$ cat src/rtl/alu_share_arb_if.sv
// alu_share_arb_if: request, shared-ALU and response signals of alu_share_arb.
// slave  = the arbiter side; master = requesters + ALU + response consumer.
interface alu_share_arb_if #(
    parameter int unsigned NREQ = 4,
    parameter int unsigned IDW  = 2
);
    // Request channel, one lane per requester
    logic [NREQ-1:0]    req_valid;
    logic [NREQ-1:0]    req_ready;
    logic [NREQ*32-1:0] req_a;
    logic [NREQ*32-1:0] req_b;
    logic [NREQ*3-1:0]  req_op;

    // Shared ALU
    logic [31:0]        alu_a;
    logic [31:0]        alu_b;
    logic [2:0]         alu_ctrl;
    logic [31:0]        alu_result;
    logic               alu_z;
    logic               alu_n;
    logic               alu_v;
    logic               alu_c;

    // Response channel
    logic               rsp_valid;
    logic               rsp_ready;
    logic [IDW-1:0]     rsp_id;
    logic [31:0]        rsp_result;
    logic [3:0]         rsp_flags;
    logic               rsp_err;

    modport slave (
        input  req_valid, req_a, req_b, req_op,
        input  alu_result, alu_z, alu_n, alu_v, alu_c,
        input  rsp_ready,
        output req_ready, alu_a, alu_b, alu_ctrl,
        output rsp_valid, rsp_id, rsp_result, rsp_flags, rsp_err
    );

    modport master (
        output req_valid, req_a, req_b, req_op,
        output alu_result, alu_z, alu_n, alu_v, alu_c,
        output rsp_ready,
        input  req_ready, alu_a, alu_b, alu_ctrl,
        input  rsp_valid, rsp_id, rsp_result, rsp_flags, rsp_err
    );
endinterface

$ cat src/rtl/alu_share_arb.sv
// alu_share_arb: round-robin arbiter/sequencer sharing one combinational ALU among NREQ
// requesters. One op per grant: IDLE (grant) -> EXEC (ALU evaluates) -> RESP (hold result).
// Optional: define ALU_SHARE_ARB_PERF_EN to add perf_ops / perf_stall counters.
module alu_share_arb #(
    parameter int unsigned NREQ = 4,
    parameter int unsigned IDW  = 2
) (
    input  logic           clk,
    input  logic           rst,
    alu_share_arb_if.slave bus
`ifdef ALU_SHARE_ARB_PERF_EN
    ,
    output logic [31:0]    perf_ops,
    output logic [31:0]    perf_stall
`endif
);
    typedef enum logic [1:0] {StIdle, StExec, StResp} state_e;

    state_e          state_q;
    logic [IDW-1:0]  rr_ptr_q;
    logic [IDW-1:0]  id_q;
    logic [31:0]     op_a_q;
    logic [31:0]     op_b_q;
    logic [2:0]      op_q;
    logic            rsp_valid_q;
    logic [IDW-1:0]  rsp_id_q;
    logic [31:0]     rsp_result_q;
    logic [3:0]      rsp_flags_q;
    logic            rsp_err_q;

    logic            found;
    logic [IDW-1:0]  winner;
    logic [IDW-1:0]  rr_ptr_next;
    logic [NREQ-1:0] ready_vec;
    logic            illegal_op;

    // Round-robin pick: first valid requester at or after rr_ptr, wrapping.
    always_comb begin
        int idx;
        idx    = 0;
        found  = 1'b0;
        winner = '0;
        for (int k = 0; k < int'(NREQ); k++) begin
            idx = int'(rr_ptr_q) + k;
            if (idx >= int'(NREQ)) idx = idx - int'(NREQ);
            if (!found && bus.req_valid[idx[IDW-1:0]]) begin
                found  = 1'b1;
                winner = idx[IDW-1:0];
            end
        end
    end

    // Pointer moves just past the winner so it has lowest priority next round.
    always_comb begin
        rr_ptr_next = winner + IDW'(1);
        if (int'(winner) == int'(NREQ) - 1) rr_ptr_next = '0;
    end

    // Grant is combinational in IDLE only; gated by reset so every output is 0 in reset.
    always_comb begin
        ready_vec = '0;
        if (rst && (state_q == StIdle) && found) ready_vec[winner] = 1'b1;
    end

    // Legal op codes are 000, 001, 010, 011 and 101.
    always_comb begin
        illegal_op = op_q[2] && (op_q != 3'b101);
    end

    // Sequencer FSM: latch operands on grant, sample ALU in EXEC, hold response in RESP.
    always_ff @(posedge clk or negedge rst) begin
        if (!rst) begin
            state_q      <= StIdle;
            rr_ptr_q     <= '0;
            id_q         <= '0;
            op_a_q       <= '0;
            op_b_q       <= '0;
            op_q         <= '0;
            rsp_valid_q  <= 1'b0;
            rsp_id_q     <= '0;
            rsp_result_q <= '0;
            rsp_flags_q  <= '0;
            rsp_err_q    <= 1'b0;
        end else begin
            case (state_q)
                StIdle: begin
                    if (found) begin
                        op_a_q   <= bus.req_a[32*winner +: 32];
                        op_b_q   <= bus.req_b[32*winner +: 32];
                        op_q     <= bus.req_op[3*winner +: 3];
                        id_q     <= winner;
                        rr_ptr_q <= rr_ptr_next;
                        state_q  <= StExec;
                    end
                end
                StExec: begin
                    if (illegal_op) begin
                        rsp_result_q <= '0;
                        rsp_flags_q  <= 4'b1000;
                    end else begin
                        rsp_result_q <= bus.alu_result;
                        rsp_flags_q  <= {bus.alu_z, bus.alu_n, bus.alu_v, bus.alu_c};
                    end
                    rsp_id_q    <= id_q;
                    rsp_err_q   <= illegal_op;
                    rsp_valid_q <= 1'b1;
                    state_q     <= StResp;
                end
                StResp: begin
                    if (bus.rsp_ready) begin
                        rsp_valid_q <= 1'b0;
                        state_q     <= StIdle;
                    end
                end
                default: state_q <= StIdle;
            endcase
        end
    end

    assign bus.req_ready  = ready_vec;
    assign bus.alu_a      = op_a_q;
    assign bus.alu_b      = op_b_q;
    assign bus.alu_ctrl   = op_q;
    assign bus.rsp_valid  = rsp_valid_q;
    assign bus.rsp_id     = rsp_id_q;
    assign bus.rsp_result = rsp_result_q;
    assign bus.rsp_flags  = rsp_flags_q;
    assign bus.rsp_err    = rsp_err_q;

`ifdef ALU_SHARE_ARB_PERF_EN
    logic [31:0] perf_ops_q;
    logic [31:0] perf_stall_q;

    // Saturating counters: completed handshakes and backpressured RESP cycles.
    always_ff @(posedge clk or negedge rst) begin
        if (!rst) begin
            perf_ops_q   <= '0;
            perf_stall_q <= '0;
        end else if (state_q == StResp) begin
            if (bus.rsp_ready) begin
                if (perf_ops_q != '1) perf_ops_q <= perf_ops_q + 32'd1;
            end else begin
                if (perf_stall_q != '1) perf_stall_q <= perf_stall_q + 32'd1;
            end
        end
    end

    assign perf_ops   = perf_ops_q;
    assign perf_stall = perf_stall_q;
`endif
endmodule

$ cat src/flat_wrapper.sv
// flat-port wrapper written by rule: the top's interface ports become plain ports
module alu_share_arb_flat 
#(
    parameter int unsigned NREQ = 4,
    parameter int unsigned IDW  = 2
)
  (clk, rst, bus_req_valid, bus_req_a, bus_req_b, bus_req_op, bus_alu_result, bus_alu_z, bus_alu_n, bus_alu_v, bus_alu_c, bus_rsp_ready, bus_req_ready, bus_alu_a, bus_alu_b, bus_alu_ctrl, bus_rsp_valid, bus_rsp_id, bus_rsp_result, bus_rsp_flags, bus_rsp_err);
  alu_share_arb_if #(.NREQ(NREQ), .IDW(IDW)) bus_i ();
  input  logic clk;
  input  logic rst;
  input wire logic [$bits(bus_i.req_valid)-1:0] bus_req_valid;
  input wire logic [$bits(bus_i.req_a)-1:0] bus_req_a;
  input wire logic [$bits(bus_i.req_b)-1:0] bus_req_b;
  input wire logic [$bits(bus_i.req_op)-1:0] bus_req_op;
  input wire logic [$bits(bus_i.alu_result)-1:0] bus_alu_result;
  input wire logic [$bits(bus_i.alu_z)-1:0] bus_alu_z;
  input wire logic [$bits(bus_i.alu_n)-1:0] bus_alu_n;
  input wire logic [$bits(bus_i.alu_v)-1:0] bus_alu_v;
  input wire logic [$bits(bus_i.alu_c)-1:0] bus_alu_c;
  input wire logic [$bits(bus_i.rsp_ready)-1:0] bus_rsp_ready;
  output wire logic [$bits(bus_i.req_ready)-1:0] bus_req_ready;
  output wire logic [$bits(bus_i.alu_a)-1:0] bus_alu_a;
  output wire logic [$bits(bus_i.alu_b)-1:0] bus_alu_b;
  output wire logic [$bits(bus_i.alu_ctrl)-1:0] bus_alu_ctrl;
  output wire logic [$bits(bus_i.rsp_valid)-1:0] bus_rsp_valid;
  output wire logic [$bits(bus_i.rsp_id)-1:0] bus_rsp_id;
  output wire logic [$bits(bus_i.rsp_result)-1:0] bus_rsp_result;
  output wire logic [$bits(bus_i.rsp_flags)-1:0] bus_rsp_flags;
  output wire logic [$bits(bus_i.rsp_err)-1:0] bus_rsp_err;
  assign bus_i.req_valid = bus_req_valid;
  assign bus_i.req_a = bus_req_a;
  assign bus_i.req_b = bus_req_b;
  assign bus_i.req_op = bus_req_op;
  assign bus_i.alu_result = bus_alu_result;
  assign bus_i.alu_z = bus_alu_z;
  assign bus_i.alu_n = bus_alu_n;
  assign bus_i.alu_v = bus_alu_v;
  assign bus_i.alu_c = bus_alu_c;
  assign bus_i.rsp_ready = bus_rsp_ready;
  assign bus_req_ready = bus_i.req_ready;
  assign bus_alu_a = bus_i.alu_a;
  assign bus_alu_b = bus_i.alu_b;
  assign bus_alu_ctrl = bus_i.alu_ctrl;
  assign bus_rsp_valid = bus_i.rsp_valid;
  assign bus_rsp_id = bus_i.rsp_id;
  assign bus_rsp_result = bus_i.rsp_result;
  assign bus_rsp_flags = bus_i.rsp_flags;
  assign bus_rsp_err = bus_i.rsp_err;
  alu_share_arb #(.NREQ(NREQ), .IDW(IDW)) u_core (.clk(clk), .rst(rst), .bus(bus_i));
endmodule
$ cat config.mk
export PLATFORM = ihp-sg13g2
export DESIGN_NAME = alu_share_arb_flat
export DESIGN_NICKNAME = d
export VERILOG_FILES = /design/src/rtl/alu_share_arb_if.sv /design/src/rtl/alu_share_arb.sv /design/src/flat_wrapper.sv
export SDC_FILE = /design/constraint.sdc
export NUM_CORES = 1
export LEC_CHECK = 0
export BUFFER_PORTS_ARGS = -buffer_cell sg13g2_buf_4
export CAP_MARGIN = 20
export CORE_AREA = 20 20 220 174
export DETAILED_ROUTE_END_ITERATION = 10
export DIE_AREA = 0 0 240 194
export PLACE_DENSITY = 0.75
export SLEW_MARGIN = 10
export SYNTH_ARGS = -nofsm -noshare
export SYNTH_HDL_FRONTEND = slang
export SYNTH_SLANG_ARGS = --single-unit
$ cat constraint.sdc
create_clock -name clk -period 1.2 [get_ports clk]
set_clock_uncertainty 0.1 [all_clocks]
set_input_delay 0.18 -clock clk [delete_from_list [all_inputs] [get_ports clk]]
set_output_delay 0.18 -clock clk [all_outputs]
set_load 0.02 [all_outputs]
==> results of run 1 <==
-- final timing paths --
| check | startpoint | to | slack [ns] | cells past startpoint |
|---|---|---|---|---|
| worst max-delay path | u_core.rr_ptr_q[1] | bus_req_ready[0] | -0.38 | 8 |
| worst min-delay path | bus_req_b[36] | u_core.bus.alu_b[4] | 0.02 | 5 |
| worst max register to register | u_core.rr_ptr_q[1] | u_core.bus.alu_a[29] | -0.38 | 10 |
| worst min register to register | u_core.id_q[1] | u_core.id_q[1] | 0.19 | 2 |
| max in group asynchronous | rst | u_core.bus.alu_b[18] | 0.22 | 5 |
| min in group asynchronous | rst | u_core.bus.alu_a[11] | 0.16 | 3 |
-- power breakdown --
part           total [mW]  internal [mW]  switching, mW
registers            8.17           7.49          0.687
clock network        5.73           3.98           1.75
logic                12.7           6.65           6.02
-- worst max-delay path, delay by kind of cell (launching register included) --
kind                   cells  cell delay (ns)
AND/OR/NAND/NOR            4             0.37
buffers and inverters      4             0.36
flip-flops                 1             0.20
-- cell usage after synthesis, types with 2 or more instances --
master and n:
buf_2 15, nand2_1 49, a21o_1 45, and2_1 2
nor2b_1 7, a221oi_1 28, o21ai_1 32, dfrbpq_1 113
or2_1 2, a21oi_1 117, buf_8 12, buf_4 10
nand2b_1 5, nor2_1 89, mux2_1 45, a22oi_1 104
and3_1 25, inv_2 2, buf_1 47, inv_1 93
-- logic make-up after synthesis --
group           synth area share
simple gates              0.1179
flops                     0.4346
mux                      0.06409
compound gates            0.2715
buf+inv                   0.1120
-- registers in the layout, summed over array words and instances (netlist names) --
signal                 flops
u_core.bus.alu_b          32
u_core.bus.rsp_id          2
u_core.bus.rsp_err         1
u_core.bus.rsp_result     32
u_core.bus.rsp_valid       1
u_core.rr_ptr_q            2
u_core.bus.alu_a          32
u_core.state_q             2
u_core.bus.rsp_flags       4
u_core.bus.alu_ctrl        3
u_core.id_q                2
-- per-layer routing --
| metal | vias to the layer above | part of all wire | routed length (um) |
|---|---|---|---|
| Metal1 | 4639 | - | - |
| Metal2 | 4912 | 0.51 | 29910 |
| Metal3 | 664 | 0.40 | 23580 |
| Metal4 | 2 | 0.085 | 4944 |
| Metal5 | - | 0.00015 | 9 |
-- area by class of cell --
cell class              instances  area (sq um)
multi-input cells             553          5911
repair buffers                811         12170
clock buffers                  49          1504
inverters                      95         526.2
clock inverters                15         81.65
fillers                       909          4465
flip-flops and latches        113          5538
-- timing repair --
action | 4_1_cts | 5_1_grt
gates resized for setup | 43 | 71
hold endpoints to repair | 79 | 12
pin swaps | 57 | 60
cloned | 0 | 0
endpoints found under the setup margin | 74 | 99
setup buffers | 36 | 23
hold buffers | 136 | 23
-- stage by stage --
stage | hold slack [ns] | total power [mW] | setup WS [ns]
after floorplan | 0.1610 | 13.33 | -0.02980
after global placement | 0.1825 | 18.41 | -0.2375
after detailed placement | 0.1869 | 18.65 | -0.2698
after CTS | 0.0005942 | 25.09 | -0.4010
after global routing | -0.01069 | 27.58 | -0.4456
final | 0.01791 | 26.58 | -0.3799
==> impl_metrics.py, run 1 <==
metrics = {
    "status": {
        "status": "complete, but fails checks",
        "violations": "fanout limit, setup timing",
    },
    "timing": {
        "slew_violations": 0,
        "setup_viol": 74,
        "hold_viol": 0,
        "max_slew_margin": 0.9034,
        "period_needed_ns": 1.580,
        "rsz0062_at_grt": "yes",
        "fin_crit_sh": 1.317,
        "finalSetupTns_ns": -21.11,
        "max_freq_ghz": 0.6329,
        "setup_slack_ns": -0.3799,
        "drv_fanout": 1,
        "worstMarginPinSlew_ns": 0.2422,
    },
    "logic_synthesis": {
        "synth_area_leader_cell": "dfrbpq_1",
        "synth_warnings": 1,
        "ys_types": 23,
        "synth_nets": 1156,
        "synth_cells": 845,
        "yosys-top-cells-area": "dfrbpq_1 (43%), a22oi_1 (8.9%), a21oi_1 (8.3%)",
        "synth.yosys.seq_area_share": 0.4346,
        "synth.cell_area_sq_mm": 0.01274,
        "synth_ff_type": "dfrbpq_1",
        "synth.avg_cell_area_sq_um": 15.08,
        "synthDominantCellAreaShare": 0.4346,
        "ys_seq_elements": 113,
    },
    "cells_and_area": {
        "fin_util": 0.8521,
        "drive_gt1_frac": 0.3918,
        "syn2layout_area_growth_pct": 101.9,
        "final_nets": 1934,
        "antenna_cells": 0,
        "layout_commonest_cell": "buf_4",
        "fin_cells": 1636,
        "final_cell_mix": "buf_4 (442), dlygate4sd3_1 (159), dfrbpq_1 (112)",
        "stdcell_area_sq_mm": 0.02573,
    },
    "clock_tree": {
        "insertion_delay_ns": 0.37,
        "clock_sinks": 113,
        "h-tree-depth": 5,
        "clk_pin_slew_ns": 0.03,
        "cts_buffer_depth": 3,
        "tritoncts": "done",
        "clockRootBuffer": "buf_8",
        "cts_inserted_buffers": 49,
    },
    "worst_setup_path": {
        "crit_path_start_kind": "flip-flop",
        "critPathMaxFanout": 3,
        "cp_common_cell": "buf_1",
        "crit_arrival_ns": 1.30,
        "crit_slowest_cell": "dfrbpq_2",
        "end_kind": "output pin",
        "cp_slowest_stage_delay_ns": 0.20,
        "crit_required_ns": 0.92,
        "crit_chain": "buf_1, nor2b_2, buf_1, nand2_2, nand3b_1, buf_1, nor2b_2, buf_8",
        "path_class": "reg -> out",
    },
    "floorplan": {
        "core_area_sq_mm": 0.03019,
        "dieArea_sq_mm": 0.04656,
        "die-height_um": 194,
        "die-width_um": 240,
        "num_rows": 40,
        "start_util": 0.4221,
        "ios": 422,
        "n_tap_cell": 0,
    },
    "route": {
        "wl_um": 58450,
        "vias_per_cell": 6.245,
        "drtPass1Iterations": 5,
        "vias": 10220,
        "ant_nets": 0,
        "wire_per_inst_um": 35.73,
        "drc": 0,
        "first_iter_violations": 952,
    },
    "power_and_ir_drop": {
        "vdd_drop_max_v": 0.04058,
        "power_density_mw_per_mm2": 1033,
        "leakage_nw": 647.7,
    },
    "global_route": {
        "grt_use_metal3": 0.2246,
        "use_metal4": 0.01513,
        "antenna_found_initial": 0,
        "first_global_vias": 9952,
        "use_metal2": 0.3945,
        "grt_pass1_wl_um": 79400,
        "grt.busiest_layer": "Metal2",
        "grt_max_degree": 17,
        "grt.total_usage": 0.1527,
        "overflow": 0,
    },
    "place": {
        "dpl.hpwl_um": 38470,
        "place.port_buffers": 421,
        "dp.cells": 1374,
        "place_area_sq_mm": 0.02042,
        "place_congestion": 0.6237,
    },
    "run": {
        "cap_viol_max_count": 0,
    },
    "hold_path": {
        "hp-class": "in -> reg",
    },
}
Power figures use the tool's default switching activity.
==> run 2, diff against run 1 <==
Settings changed: ABC_AREA set to 1, CORE_AREA 20 20 220 174 to 20 20 220 173, DIE_AREA 0 0 240 194 to 0 0 240 193.
==> run 2 against run 1 <==
Effect of this change: the flow still finishes with violations (fanout limit, setup timing); maximum frequency shrank 23%; sequential cell count did not move; critical path type unchanged; final area decreased by 4.6%; final cell count increased by 2.8%; sequential share of layout area is 1.0 points higher; highest routed layer unchanged.
==> impl_metrics.py, run 2 <==
metrics = {
    "cells_and_area": {
        "antenna_cells": 0,
        "final_cell_mix": "buf_4 (441), nand3_1 (205), nor2b_1 (146)",
        "fin_cells": 1681,
        "drive_gt1_frac": 0.4039,
        "syn2layout_area_growth_pct": 92.98,
        "layout_commonest_cell": "buf_4",
        "final_nets": 1979,
    },
    "timing": {
        "max_freq_ghz": 0.4893,
        "drv_fanout": 1,
        "setup_viol": 76,
        "hold_viol": 0,
        "worstMarginPinSlew_ns": 0.2674,
        "rsz0062_at_grt": "yes",
        "period_needed_ns": 2.044,
        "setup_slack_ns": -0.8439,
        "fin_crit_sh": 1.703,
        "slew_violations": 0,
        "max_slew_margin": 0.8933,
        "hold_slack_ns": 0.01089,
    },
    "logic_synthesis": {
        "synth_ff_type": "dfrbpq_1",
        "synth.cell_area_sq_mm": 0.01272,
        "ys_seq_elements": 113,
        "ys_types": 24,
        "synth.yosys.seq_area_share": 0.4354,
        "synth.most_common_cell": "nand3_1",
        "synthTopCellsByCount": "nand3_1 (205), nor2b_1 (153), nand2_1 (136)",
        "synth_xor_area_frac": 0.002283,
        "yosys-top-cells-area": "dfrbpq_1 (44%), nand3_1 (15%), nor2b_1 (11%)",
        "synthDominantCellAreaShare": 0.4354,
        "synth_area_leader_cell": "dfrbpq_1",
        "synth_warnings": 1,
        "synth.avg_cell_area_sq_um": 13.15,
        "synth_comb_area_leader": "simple AND/OR/NAND/NOR gates",
        "synth_cells": 967,
        "synth_nets": 1278,
        "yosys-mux-area-fraction": 0.001427,
        "synth_compound_area_frac": 0.05251,
        "synthSimpleGateAreaFrac": 0.4318,
    },
    "hold_path": {
        "hp-class": "in -> reg",
    },
    "global_route": {
        "overflow": 0,
        "first_global_vias": 9427,
        "grt_max_degree": 17,
        "grt.total_usage": 0.1433,
        "grt_pass1_wl_um": 73590,
        "antenna_found_initial": 0,
    },
    "route": {
        "wl_metal2_um": 28220,
        "wl_metal3_um": 21120,
        "dr_wl_metal4_um": 2539,
        "drc": 0,
        "vias": 9307,
        "wl_um": 51940,
        "ant_nets": 0,
        "vias_per_cell": 5.537,
        "first_iter_violations": 589,
        "wire_per_inst_um": 30.90,
        "drtPass1Iterations": 5,
    },
    "clock_tree": {
        "tritoncts": "done",
        "cts_inserted_buffers": 49,
        "clk_pin_slew_ns": 0.02,
        "clockRootBuffer": "buf_8",
        "insertion_delay_ns": 0.36,
        "clock_sinks": 113,
        "h-tree-depth": 5,
        "cts_buffer_depth": 3,
    },
    "floorplan": {
        "die-width_um": 240,
        "ios": 422,
        "num_rows": 39,
        "n_tap_cell": 0,
        "dieArea_sq_mm": 0.04632,
        "start_util": 0.4320,
        "core_area_sq_mm": 0.02944,
        "die-height_um": 193,
    },
    "worst_setup_path": {
        "crit_path_start_kind": "flip-flop",
        "end_kind": "output pin",
        "crit_arrival_ns": 1.76,
        "critPathMaxFanout": 7,
        "path_class": "reg -> out",
        "crit_required_ns": 0.92,
    },
    "status": {
        "status": "complete, but fails checks",
        "violations": "fanout limit, setup timing",
    },
    "place": {
        "place.port_buffers": 421,
        "dpl.hpwl_um": 40750,
        "dp.cells": 1517,
        "place_congestion": 0.6382,
    },
    "run": {
        "cap_viol_max_count": 0,
    },
}
run 2: cell count changes in the layout (fill, tap and decap cells not counted), sizes merged, moves of 25 or more:
cell / delta
inv: -41
dlygate4sd3: -91
nand2b: +35
a21o: -44
nor2b: +146
a21oi: -84
a221oi: -28
nand2: +89
a22oi: -103
and3: -25
nand3: +205
mux2: -44
run 2: stage by stage:
step	utilization	instance area (sq um)	TNS [ns]	setup slack [ns]
finish	0.8336	24540	-47.27	-0.8439
global route	0.8336	24540	-55.37	-0.9651
CTS	0.8134	23940	-47.31	-0.7963
detailed placement	0.6983	20560	-39.10	-0.5828
global placement	0.6983	20560	-33.82	-0.5041
floorplan	-	12940	-14.63	-0.2817
run 2: routing by layer:
metal / up-vias / global-route usage / share of wire
Metal2: 4315 / 0.3778 / 0.54
Metal5: - / 0 / 0.0010
Metal4: 6 / 0.007397 / 0.049
Metal1: 4627 / - / -
Metal3: 359 / 0.2097 / 0.41
run 2: kinds of logic (layout without fill, tap and decap cells):
group / after synthesis / after routing
mux: 1 / 1
compound gates: 73 / 73
buf+inv: 125 / 839
xor+xnor: 2 / 2
flops: 113 / 113
simple gates: 653 / 653
run 2: final cells by class:
cell class	count	area [sq um]
Timing Repair Buffer	721	10600
Sequential cell	113	5538
Fill cell	1095	4899
Clock inverter	15	81.65
Multi-Input combinational cell	729	6506
Inverter	54	312.1
Clock buffer	49	1504
run 2: path summary, 6_finish.rpt:
path                       depth (start not counted)                        end                 startpoint  slack, ns
min                                                4       u_core.bus.alu_b[26]              bus_req_b[58]       0.01
max reg2reg                                       16       u_core.bus.alu_a[14]         u_core.rr_ptr_q[0]      -0.72
max in group asynchronous                          2       u_core.bus.alu_a[31]                        rst       0.58
max                                               15           bus_req_ready[0]         u_core.rr_ptr_q[0]      -0.84
min in group asynchronous                          2       u_core.bus.alu_a[22]                        rst       0.11
min reg2reg                                        2  u_core.bus.rsp_result[16]  u_core.bus.rsp_result[16]       0.20
run 2: repair_timing:
action | 4_1_cts | 5_1_grt
setup buffers | 50 | 19
endpoints found under the hold margin | 65 | 1
hold buffers | 67 | 1
setup endpoints to repair | 76 | 94
gates resized for setup | 79 | 72
pin swaps | 24 | 19
run 2: critical path, stage by stage, from the launching register on:
cell and delay (ns):
dfrbpq_2 0.24, buf_1 0.12, nand2_2 0.06, inv_1 0.05, nor2_2 0.04, nor2_2 0.06, nor2_2 0.05, nand2_2 0.04
nand3_1 0.09, nand2_2 0.08, buf_2 0.11, buf_8 0.09, nand2_2 0.08, buf_8 0.10, nor3_2 0.07, buf_4 0.12
Power of run 2 is left out: the tool's default activity adds up to more than one toggle a clock period on the data nets, which glitch-free logic cannot reach.
